$ cat src/rtl/ctrl_fetch_pkg.sv
// rtl/ctrl_fetch_pkg.sv - shared encodings and widths for the instruction-fetch control block
package ctrl_fetch_pkg;

  localparam int WORD_W = 16;

  typedef enum logic [1:0] {
    OFF_1   = 2'b00,
    OFF_2   = 2'b01,
    OFF_K12 = 2'b10,
    OFF_K16 = 2'b11
  } off_sel_e;

  typedef enum logic [1:0] {
    SRC_PC  = 2'b00,
    SRC_ABS = 2'b01,
    SRC_Z   = 2'b10,
    SRC_A   = 2'b11
  } src_sel_e;

  function automatic logic [WORD_W-1:0] sext12(input logic [11:0] k);
    return {{(WORD_W-12){k[11]}}, k};
  endfunction

endpackage

$ cat src/rtl/ctrl_fetch_next_pc.sv
// rtl/ctrl_fetch_next_pc.sv - combinational offset select, PC adder and next-PC source mux
module ctrl_fetch_next_pc
  import ctrl_fetch_pkg::*;
(
  input  logic [1:0]        mode12k_i,
  input  logic [1:0]        mode_src_i,
  input  logic [WORD_W-1:0] pc_i,
  input  logic [WORD_W-1:0] k_i,
  input  logic [WORD_W-1:0] a_i,
  input  logic [WORD_W-1:0] z_i,
  output logic [WORD_W-1:0] next_pc_o
);

  logic [WORD_W-1:0] offset;
  logic [WORD_W-1:0] pc_sum;

  always_comb begin
    offset = '0;
    case (off_sel_e'(mode12k_i))
      OFF_1:   offset = WORD_W'(1);
      OFF_2:   offset = WORD_W'(2);
      OFF_K12: offset = sext12(k_i[11:0]);
      OFF_K16: offset = k_i;
      default: offset = '0;
    endcase
  end

  // Modulo-2^16 add: the carry out is deliberately dropped.
  assign pc_sum = pc_i + offset;

  always_comb begin
    next_pc_o = '0;
    case (src_sel_e'(mode_src_i))
      SRC_PC:  next_pc_o = pc_sum;
      SRC_ABS: next_pc_o = offset;
      SRC_Z:   next_pc_o = z_i;
      SRC_A:   next_pc_o = a_i;
      default: next_pc_o = '0;
    endcase
  end

endmodule

$ cat src/rtl/ctrl_fetch.sv
// rtl/ctrl_fetch.sv - PC and IR registers plus program-memory address/data drive
module ctrl_fetch
  import ctrl_fetch_pkg::*;
(
  input  logic        i_clk,
  input  logic        i_reset,
  input  logic [1:0]  i_mode12K,
  input  logic [1:0]  i_modeAddZA,
  input  logic        i_modePCZ,
  input  logic        i_loadIR,
  input  logic        i_loadPC,
  input  logic [15:0] i_K,
  input  logic [15:0] i_A,
  input  logic [15:0] i_Z,
  input  logic [15:0] i_PMDATA,
  output logic [15:0] o_IR,
  output logic [15:0] o_PMDATA,
  output logic [15:0] o_PMADDR
);

  logic [WORD_W-1:0] pc_q, pc_d;
  logic [WORD_W-1:0] ir_q, ir_d;
  logic [WORD_W-1:0] next_pc;

  ctrl_fetch_next_pc u_next_pc (
    .mode12k_i  (i_mode12K),
    .mode_src_i (i_modeAddZA),
    .pc_i       (pc_q),
    .k_i        (i_K),
    .a_i        (i_A),
    .z_i        (i_Z),
    .next_pc_o  (next_pc)
  );

  always_comb begin
    pc_d = pc_q;
    ir_d = ir_q;
    if (i_loadPC) pc_d = next_pc;
    if (i_loadIR) ir_d = i_PMDATA;
  end

  // Reset wins over any load strobe that happens to be high.
  always_ff @(posedge i_clk or posedge i_reset) begin
    if (i_reset) begin
      pc_q <= '0;
      ir_q <= '0;
    end else begin
      pc_q <= pc_d;
      ir_q <= ir_d;
    end
  end

  assign o_IR     = ir_q;
  assign o_PMDATA = i_A;
  assign o_PMADDR = i_modePCZ ? i_Z : pc_q;

endmodule

$ cat config.mk
export PLATFORM = ihp-sg13g2
export DESIGN_NAME = ctrl_fetch
export DESIGN_NICKNAME = d
export VERILOG_FILES = /design/src/rtl/ctrl_fetch_pkg.sv /design/src/rtl/ctrl_fetch_next_pc.sv /design/src/rtl/ctrl_fetch.sv
export SDC_FILE = /design/constraint.sdc
export NUM_CORES = 1
export LEC_CHECK = 0
export ABC_AREA = 1
export BUFFER_PORTS_ARGS = -buffer_cell sg13g2_buf_2
export CAP_MARGIN = 20
export CORE_ASPECT_RATIO = 1.25
export CORE_MARGIN = 24
export CORE_UTILIZATION = 50
export CTS_CLUSTER_DIAMETER = 60
export CTS_CLUSTER_SIZE = 4
export DETAILED_ROUTE_END_ITERATION = 7
export PLACE_DENSITY = 0.9
export SLEW_MARGIN = 15
export SYNTH_ARGS = -nofsm -noshare
export SYNTH_HDL_FRONTEND = slang
export SYNTH_SLANG_ARGS = --single-unit
$ cat constraint.sdc
create_clock -name i_clk -period 2.3 [get_ports i_clk]
set_input_delay 0.46 -clock i_clk [delete_from_list [all_inputs] [get_ports i_clk]]
set_output_delay 0.46 -clock i_clk [all_outputs]
set_load 0.03 [all_outputs]
==> Yosys cells after proc, flatten, opt, wreduce, memory -nomap -nowiden <==
Index checks and enable logic that the tools add are counted.
{ "word_totals": {"reg_bits": 32, "input_bits": 73, "out_inout_bits": 48, "word_cells": 14} }
{ "classes": {"addsub": 1, "eq_ne": 6, "muxes": 3, "reduce_logical": 2} }
{ "op_table": {"columns": ["cell", "n"], "rows": [
  ["$pmux 16 s4", 2],
  ["$add 16x16->16", 1],
  ["$mux 16", 1],
  ["$eq 2x2->1 const B", 4],
  ["$eq 2x1->1 const B", 2],
  ["$logic_not 2->1", 2]
]} }

==> Depth between registers and ports, before layout <==
Gate-level depths: netlist (run 1).
{ "logic_depth": {"ltp_word": 4, "depth_mapped": 23, "mapped_depth_nobuf": 23} }

==> Cells and area by module <==
A second synthesis (run 1) with hierarchy kept.
{ "unflattened": {"cells_unflattened": 435, "hier_area_um2": 5390.5} }
{ "modules_own_cells": {"columns": ["module", "instances", "cells_per_inst", "area_per_inst_um2", "seq_area_each_um2"], "rows": [
  ["ctrl_fetch", 1, 205, 3382.0, 1567.6],
  ["ctrl_fetch_next_pc", 1, 230, 2008.4, 0.0]
]} }

==> Worst setup path before layout (run 1) <==
No wires, ideal clock.
{ "synth_path": {"path_type": "input to register", "from": "input i_mode12K[0]", "to": "register pc_q[15]", "setup_ps": 124, "t_arrival_ps": 1891, "t_required_ps": 2176, "slack_ps": 285, "path_stages": 23, "path_buffers": 0, "path_cell_list": "inv_1 nand2_2 nand2_2 nand2_2 o21ai_1 nand2_2 nand2_2 nand2_2 nand3_1 nand3_1 nand2_1 nand3_1 nand2_1 nand3_1 nand2_1 nand3_1 nand2_1 nand3_1 nand2_1 nand2_1 nand2_1 nand3_1 a21oi_1"} }
{ "synth_between": {"elab_chain_cells": 4} }
{ "synth_rtl": {"columns": ["item", "line_no", "rtl"], "rows": [
  ["start: declaration", "ctrl_fetch.sv:7", "input logic [1:0] i_mode12K,"],
  ["$eq 2x2->1, or another cell as far along", "ctrl_fetch_next_pc.sv:19", "case (off_sel_e'(mode12k_i))"],
  ["$pmux 16 s4 (*)", "ctrl_fetch_next_pc.sv:19", null],
  ["$add 16x16->16", "ctrl_fetch_next_pc.sv:29", "assign pc_sum = pc_i + offset;"],
  ["$pmux 16 s4 (*)", "ctrl_fetch_next_pc.sv:33", "case (src_sel_e'(mode_src_i))"],
  ["end signal: assignment", "ctrl_fetch.sv:48", "pc_q <= pc_d;"],
  ["end: declaration", "ctrl_fetch.sv:21", "logic [WORD_W-1:0] pc_q, pc_d;"]
]} }
Mark *: on every way between the ends. The rest lies on a longest branch, timed or not.
A chain may end at the register's enable or synchronous reset.

==> Final worst setup path (run 1) <==
{ "layout_path": {"from": "input i_mode12K[1]", "to": "register pc_q[14]"} }
Same word-level chain as after synthesis.

==> impl_metrics.yaml, run 1 <==
yosys:
  yosys_warnings: 1
  ys_seq_area_frac: 0.354
  synth-compound-area-share: 0.184
  ys_ff_latch: 32
  synthesis.area_mm2: 0.00443
  synth.distinct_cells: 24
  synth_comb_area_leader: "simple AND/OR/NAND/NOR gates"
  syn_area_per_cell_um2: 12.8
  synth-xor-area-share: 0.0131
  syn-num-nets: 419
  synthCells: 346
  yosys.area_share.simple: 0.271
  synthMuxAreaShare: 0.0738
worst_setup_path:
  start_kind: "primary input"
  crit_cells: 24
  path_cells: "buf_4 -> inv_4 -> nand2_2 -> nand2_2 -> nand2_2 -> o21ai_1 -> nand2_2 -> nand2_2 -> nand2_2 -> nand3_1 -> nand3_1 -> nand2_1 -> nand2_1 -> nand3_1 -> nand3_1 -> nand2_1 -> nand3_1 -> nand2_1 -> nand3_1 -> nand2_1 -> nand2_1 -> nand2_1 -> nand3_1 -> a21oi_1"
  r2r-start: "pc_q[1]"
  cp_slowest_cell: "o21ai_1"
  crit_buf_inv: 2
  crit_path_max_fanout: 7
  crit_type: "primary input to flop"
  slowest_delay_ns: 0.15
  crit_start: "i_mode12K[1]"
  cp.required_ns: 2.40
  crit_path_end_kind: "flop"
  cp-endpoint: "pc_q[14]"
  r2r_slack_ns: 0.33
  rr_worst_depth: 21
  cp_top_family: "simple AND/OR/NAND/NOR gates"
  reg2reg_to: "pc_q[14]"
  cp_data_arrival_time_ns: 2.27
cts:
  cts-root-buf: "buf_4"
  clock_latency_ns: 0.22
  cts_htree_levels: 3
  cts_hold_buffers: 0
  cts_buffers: 9
  clkTransAtPathRegs_ns: 0.04
  cts_tree: "built"
  clock-sinks: 32
  cts_buffer_depth: 2
die:
  rows: 27
  core_mm2: 0.00857
  ios: 121
  dieWidth_um: 132
  die_h_um: 153
  tap_cells: 0
  initial_core_util: 0.516
  dieArea_mm2: 0.0202
placed_design:
  placed_cell_area_mm2: 0.00545
  hpwlAfterDp_um: 10900
  gp_congestion: 0.618
  port_buffers: 120
layout:
  area_growth_pct: 27.5
  layout-drive-gt1-share: 0.295
  nNetsFinal: 549
  diodes: 0
  finalInstanceArea_mm2: 0.00564
sta:
  layout_min_cycle_time_ns: 2.17
  period_share: 0.945
  worstMarginPinSlew_ns: 0.279
  worst_clock_skew_ns: 0.00642
  setup_viol: 0
  relSlewSlack: 0.889
  timing.hold.ws_ns: 0.322
  hold_viol: 0
  fmax_mhz: 460
  setup_tns_ns: 0
  drv_fanout: 0
  drv_slew: 0
pwr:
  power.density_mw_per_mm2: 280
  p_leak_nw: 218
  power.total_mw: 1.58
  ir_worst_vdd_v: 0.00213
routing:
  drt_iter0_markers: 248
  postRouteAntennaNets: 0
  routed_wl_um: 12800
  route.detailed.drc: 0
  vias_per_cell: 6.05
  wl_per_cell_um: 27.1
  vias: 2868
  first_pass_iters: 4
global_route:
  grt_pass1_wl_um: 18800
  grt_pass1_vias: 2703
  antenna_found_initial: 0
  overflow: 0
  grt.total_usage: 0.0846
  grt_max_degree: 9
hold_path:
  hold_path.class: "flop to flop"
status:
  outcome: "completed"
flow_run:
  maxCapViolations: 0
[stage by stage]
stage	std cells	utilization	setup slack [ns]
after detailed placement	458	0.636	-0.0725
after floorplan	346	-	0.285
after global routing	474	0.658	-0.0235
final	474	0.658	0.126
after global placement	458	0.636	0.0468
after CTS	467	0.651	0.161
[registers in the layout, summed over array words and instances (netlist names)]
signal / count
pc_q: 16
o_IR: 16
[placed cells by master, fill, tap and decap left out]
cell type,n
a21o_1,6
a21oi_1,14
a221oi_1,12
a22oi_1,15
and2_1,7
buf_1,28
buf_2,120
buf_4,10
dfrbpq_1,32
inv_1,41
inv_4,1
mux2_1,18
nand2_1,55
nand2_2,8
nand2b_1,3
nand3_1,19
nand3b_1,9
nor2_1,24
nor2b_1,9
nor2b_2,1
nor3_1,6
nor4_1,2
o21ai_1,30
xnor2_1,4
[synthesized netlist by cell type]
| library cell | n | area share |
|---|---|---|
| nand2_1 | 57 | 0.093 |
| inv_1 | 41 | 0.050 |
| dfrbpq_1 | 32 | 0.35 |
| o21ai_1 | 30 | 0.061 |
| buf_1 | 28 | 0.046 |
| nor2_1 | 24 | 0.039 |
| nand3_1 | 19 | 0.039 |
| mux2_1 | 18 | 0.074 |
| a22oi_1 | 15 | 0.037 |
| a21oi_1 | 14 | 0.029 |
| a221oi_1 | 12 | 0.039 |
| nand3b_1 | 9 | 0.026 |
| nor2b_1 | 9 | 0.018 |
| and2_1 | 7 | 0.014 |
| a21o_1 | 6 | 0.017 |
| nand2_2 | 6 | 0.015 |
| nor3_1 | 6 | 0.012 |
| xnor2_1 | 4 | 0.013 |
| nand2b_1 | 3 | 0.0061 |
| nor4_1 | 2 | 0.0049 |
| buf_2 | 1 | 0.0020 |
| buf_4 | 1 | 0.0033 |
| inv_4 | 1 | 0.0025 |
| nor2b_2 | 1 | 0.0029 |
[what timing repair did]
item | 4_1_cts | 5_1_grt
setup buffers | 0 | 7
resized for setup | 0 | 4
endpoints found under the setup margin | 0 | 2
[routing by layer]
| metal | GRT usage | vias to the layer above | wire length, um |
|---|---|---|---|
| Metal5 | 0 | - | 36 |
| Metal4 | 0.00158 | 2 | 828 |
| Metal3 | 0.138 | 130 | 5850 |
| Metal2 | 0.207 | 1297 | 6120 |
| Metal1 | - | 1439 | - |
[how the worst min path moves through the flow]
stage                        start       end  slack (ns)  cells past startpoint
after CTS                  pc_q[0]   pc_q[0]        0.32                      2
after global placement     pc_q[0]   pc_q[0]        0.30                      2
final                     o_IR[14]  o_IR[14]        0.32                      1
after global routing       o_IR[7]   o_IR[7]        0.33                      1
after detailed placement   o_IR[3]   o_IR[3]        0.31                      1
after floorplan            pc_q[0]   pc_q[0]        0.29                      2
[power breakdown]
part / internal [mW] / switching (mW)
registers: 0.816 / 0.0217
logic: 0.186 / 0.278
clock network: 0.143 / 0.135
total: 1.14 / 0.434
[cell type report]
| cell class | count | area (um^2) |
|---|---|---|
| Clock buffer | 9 | 131 |
| Sequential cell | 32 | 1570 |
| Fill cell | 442 | 2930 |
| Multi-Input combinational cell | 242 | 2410 |
| Inverter | 42 | 234 |
| Timing Repair Buffer | 149 | 1310 |
[cells by family after synthesis]
logic type,count (synthesis)
and+or+nand+nor,143
DFF,32
buffers and inverters,72
AOI/OAI and AO/OA,77
xor gates and xnor gates,4
muxes,18
Note: power is estimated with default switching activity, not from simulation.
==> run 2, diff against run 1 <==
CORE_UTILIZATION = 55   (was 50)
CTS_BUF_LIST = sg13g2_buf_4   (was default)
PLACE_DENSITY = 0.95   (was 0.9)
clock period = 2.6 ns   (was 2.3 ns; I/O delays follow)
==> run 2 against run 1 <==
  * Cell count shrank 1.7%
  * Wire length down 2.8%
  * Total power fell by 12%
  * Sequential power fell by 11%
  * Worst setup slack improved by 0.16 ns
  * Largest cell class unchanged
  * Clock skew fell by 0.0043 ns
  * Clock power shrank 14%
  * Via count shrank 3.6%
==> impl_metrics.yaml, run 2 (synthesized netlist as in run 1, its figures left out) <==
status:
  outcome: "completed"
layout:
  layout-drive-gt1-share: 0.294
  final_cell_mix: "120 x buf_2, 57 x nand2_1, 41 x inv_1, 32 x dfrbpq_1, 30 x o21ai_1"
  area_growth_pct: 25.9
  fillCellCount: 365
  final_common_cell: "buf_2"
  multi_input_area_mm2: 0.00240
  nNetsFinal: 541
  fin_util: 0.736
  diodes: 0
  seqCellArea_mm2: 0.00157
sta:
  timing.hold.ws_ns: 0.320
  setup_tns_ns: 0
  fmax_mhz: 433
  period_share: 0.888
  layout_min_cycle_time_ns: 2.31
  drv_fanout: 0
  worstMarginPinSlew_ns: 0.263
  worst_clock_skew_ns: 0.00214
  drv_slew: 0
  grt_setup_unrepaired: "false"
  hold_viol: 0
  setup_viol: 0
  relSlewSlack: 0.895
cts:
  cts_tree: "built"
  cts_hold_buffers: 0
  postCtsResizedCells: 0
  clock-sinks: 32
  clkTransAtPathRegs_ns: 0.04
  cts_htree_levels: 3
  cts_buffer_depth: 2
  clock_latency_ns: 0.22
  cts_buffers: 9
  cts-root-buf: "buf_4"
  postCtsSetupBuffers: 0
die:
  rows: 25
  core_mm2: 0.00758
  initial_core_util: 0.584
  dieArea_mm2: 0.0190
  ios: 121
  dieWidth_um: 128
  tap_cells: 0
  die_h_um: 148
global_route:
  grt_pass1_wl_um: 18400
  grt_max_degree: 9
  overflow: 0
  grt.total_usage: 0.0888
  antenna_found_initial: 0
  grt_pass1_vias: 2688
hold_path:
  hold_path.class: "flop to flop"
  hold_depth: 1
flow_run:
  maxCapViolations: 0
routing:
  vias_per_cell: 5.93
  wl_metal2_um: 5630
  route.detailed.drc: 0
  wl_per_cell_um: 26.8
  vias: 2764
  drt_iter0_markers: 270
  routed-wl-metal3_um: 6110
  first_pass_iters: 5
  metal4WireLength_um: 729
  postRouteAntennaNets: 0
  routed_wl_um: 12500
worst_setup_path:
  rr_worst_depth: 21
  crit_type: "primary input to flop"
  cp.required_ns: 2.70
  crit_path_end_kind: "flop"
  crit_path_max_fanout: 7
  cp_data_arrival_time_ns: 2.41
  start_kind: "primary input"
pwr:
  power.density_mw_per_mm2: 248
  power.total_mw: 1.38
  p_leak_nw: 163
  ir_worst_vdd_v: 0.00229
placed_design:
  gp_congestion: 0.600
  port_buffers: 120
  hpwlAfterDp_um: 10700
-- run 2: power breakdown --
| group | internal, mW | switching, mW | total [mW] |
|---|---|---|---|
| registers | 0.722 | 0.0190 | 0.741 |
| clock network | 0.126 | 0.112 | 0.238 |
| logic | 0.159 | 0.243 | 0.402 |
-- run 2: layout make-up --
cell class	count	share of cell area
Clock buffer	9	0.0234
Timing Repair Buffer	141	0.223
Sequential cell	32	0.281
Multi-Input combinational cell	242	0.430
Inverter	42	0.0420
-- run 2: critical path, cell delays in order --
cell and delay, ns:
buf_2 0.10, inv_4 0.05, nand2_2 0.05, nand2_2 0.04, nand2_2 0.07, o21ai_1 0.16
nand2_2 0.08, nand2_2 0.05, nand2_2 0.06, nand3_1 0.07, nand3_1 0.11, nand2_1 0.08
nand3_1 0.10, nand2_1 0.07, nand3_1 0.10, nand2_1 0.07, nand3_1 0.10, nand2_1 0.07
nand3_1 0.11, nand2_1 0.08, nand2_1 0.07, nand2_1 0.05, nand3_1 0.08, a21oi_1 0.07
-- run 2: worst paths after layout --
kind | startpoint | endpoint | slack, ns
min in group asynchronous | i_reset | pc_q[11] | 0.60
min reg2reg | o_IR[9] | o_IR[9] | 0.32
max in group asynchronous | i_reset | o_IR[6] | 1.47
max | i_mode12K[1] | pc_q[15] | 0.29
min | o_IR[9] | o_IR[9] | 0.32
max reg2reg | pc_q[1] | pc_q[15] | 0.55
-- run 2: metal layers --
layer / vias to the layer above / global-route usage / part of all wire
Metal5: - / 0 / 0.00048
Metal4: 4 / 0.00415 / 0.058
Metal3: 133 / 0.151 / 0.49
Metal2: 1205 / 0.205 / 0.45
Metal1: 1422 / - / -
-- run 2: per-stage QoR --
step | worst slack (ns) | instances | cell area, um^2
2_1_floorplan | 0.525 | 346 | 4430
3_3_place_gp | 0.272 | 457 | 5440
3_5_place_dp | 0.147 | 457 | 5440
4_1_cts | 0.328 | 466 | 5570
5_1_grt | 0.0860 | 466 | 5570
6_report | 0.290 | 466 | 5570
==> run 3, diff against run 2 <==
HOLD_SLACK_MARGIN = 0.15   (was default)
REMOVE_ABC_BUFFERS = 1   (was default)
==> run 3 against run 2 <==
  * Combinational power rose by 1%
  * Die area unchanged
  * Sequential share of layout area about the same
  * Critical path type unchanged
  * Largest power group unchanged
==> impl_metrics.yaml, run 3 (synthesized netlist as in run 1, its figures left out) <==
status:
  outcome: "completed"
worst_setup_path:
  crit_type: "primary input to flop"
  cp.required_ns: 2.69
  cp_data_arrival_time_ns: 2.41
  worst_path_most_repeated_cell: "nand2_1"
  crit_path_end_kind: "flop"
  slowest_delay_ns: 0.15
  cp_top_family: "simple AND/OR/NAND/NOR gates"
  cp_slowest_cell: "buf_2"
  start_kind: "primary input"
  crit_path_max_fanout: 8
  path_cells: "buf_2 -> buf_2 -> nand2_1 -> xnor2_1 -> nand2_2 -> nand2_2 -> nand2_2 -> nand3_1 -> nand3_1 -> nand2_1 -> nand3_1 -> nand2_1 -> nand3_1 -> nand2_1 -> nand3_1 -> nand2_1 -> nand3_1 -> nand2_1 -> nand2_1 -> nand2_1 -> nand3_1 -> a21oi_1"
  crit_buf_inv: 2
cts:
  cts_buffers: 9
  postCtsSetupBuffers: 0
  cts_buffer_depth: 2
  clkTransAtPathRegs_ns: 0.04
  cts_htree_levels: 3
  cts_tree: "built"
  clock_latency_ns: 0.22
  clock-sinks: 32
  postCtsResizedCells: 0
  cts_hold_buffers: 0
  cts-root-buf: "buf_4"
layout:
  layout-drive-gt1-share: 0.296
  multi_input_area_mm2: 0.00240
  area_growth_pct: 25.9
  nNetsFinal: 541
  final_common_cell: "buf_2"
  fillCellCount: 344
  seqCellArea_mm2: 0.00157
  final_cell_mix: "121 x buf_2, 57 x nand2_1, 41 x inv_1, 32 x dfrbpq_1, 30 x o21ai_1"
  diodes: 0
  fin_util: 0.736
die:
  rows: 25
  dieWidth_um: 128
  die_h_um: 148
  initial_core_util: 0.584
  ios: 121
  tap_cells: 0
  dieArea_mm2: 0.0190
  core_mm2: 0.00758
sta:
  fmax_mhz: 431
  setup_viol: 0
  worst_clock_skew_ns: 0.00582
  drv_slew: 0
  period_share: 0.892
  grt_setup_unrepaired: "false"
  hold_viol: 0
  relSlewSlack: 0.881
  layout_min_cycle_time_ns: 2.32
  drv_fanout: 0
  setup_tns_ns: 0
  worstMarginPinSlew_ns: 0.298
global_route:
  overflow: 0
  grt_pass1_wl_um: 18800
  grt.total_usage: 0.0909
  grt_max_degree: 9
  grt_pass1_vias: 2748
  antenna_found_initial: 0
routing:
  drt_iter0_markers: 255
  routed_wl_um: 12800
  first_pass_iters: 4
  metal4WireLength_um: 867
  vias: 2835
  routed-wl-metal3_um: 5430
  route.detailed.drc: 0
  vias_per_cell: 6.08
  postRouteAntennaNets: 0
  wl_metal2_um: 6450
  wl_per_cell_um: 27.4
pwr:
  p_leak_nw: 166
  ir_worst_vdd_v: 0.00602
  power.density_mw_per_mm2: 248
placed_design:
  port_buffers: 120
  hpwlAfterDp_um: 11000
  gp_congestion: 0.564
hold_path:
  hold_path.class: "flop to flop"
flow_run:
  maxCapViolations: 0
run 3: changes by cell type in the layout (fill, tap and decap cells not counted):
cell,change
buf_1,-1
buf_2,+1
run 3: metrics by stage:
| stage | cells | power (mW) | hold slack, ns | worst slack [ns] | cell area (um^2) |
|---|---|---|---|---|---|
| final | 466 | 1.38 | 0.322 | 0.280 | 5570 |
| after global routing | 466 | 1.45 | 0.336 | 0.0540 | 5570 |
| after CTS | 466 | 1.39 | 0.326 | 0.333 | 5570 |
| after detailed placement | 457 | 1.15 | 0.312 | 0.106 | 5440 |
| after global placement | 457 | 1.13 | 0.309 | 0.271 | 5440 |
| after floorplan | 316 | 0.979 | 0.289 | 0.491 | 4200 |
run 3: area by class of cell:
cell class,count,area share
clock buffer,9,0.0234
inverter,42,0.0420
multi-input combinational,242,0.430
sequential,32,0.281
timing repair buffer,141,0.223
run 3: path summary, 6_finish.rpt:
check                        startpoint        to  slack (ns)  depth (start not counted)
max reg2reg                     pc_q[1]  pc_q[15]        0.57                         21
min in group asynchronous       i_reset  o_IR[14]        0.61                          2
min reg2reg                     o_IR[6]   o_IR[6]        0.32                          1
min                             o_IR[6]   o_IR[6]        0.32                          1
max in group asynchronous       i_reset  o_IR[12]        1.47                          4
max                        i_mode12K[1]  pc_q[15]        0.28                         22
run 3: report_power, final:
| part | switching [mW] | total (mW) | internal [mW] |
|---|---|---|---|
| Combinational | 0.246 | 0.406 | 0.159 |
| Clock | 0.113 | 0.239 | 0.126 |
| Sequential | 0.0184 | 0.740 | 0.722 |
run 3: per-layer routing:
layer,share of wire,global-route usage,up-vias
Metal2,0.50,0.239,1270
Metal5,0.0022,0,-
Metal1,-,-,1418
Metal4,0.068,0.00561,2
Metal3,0.42,0.131,145
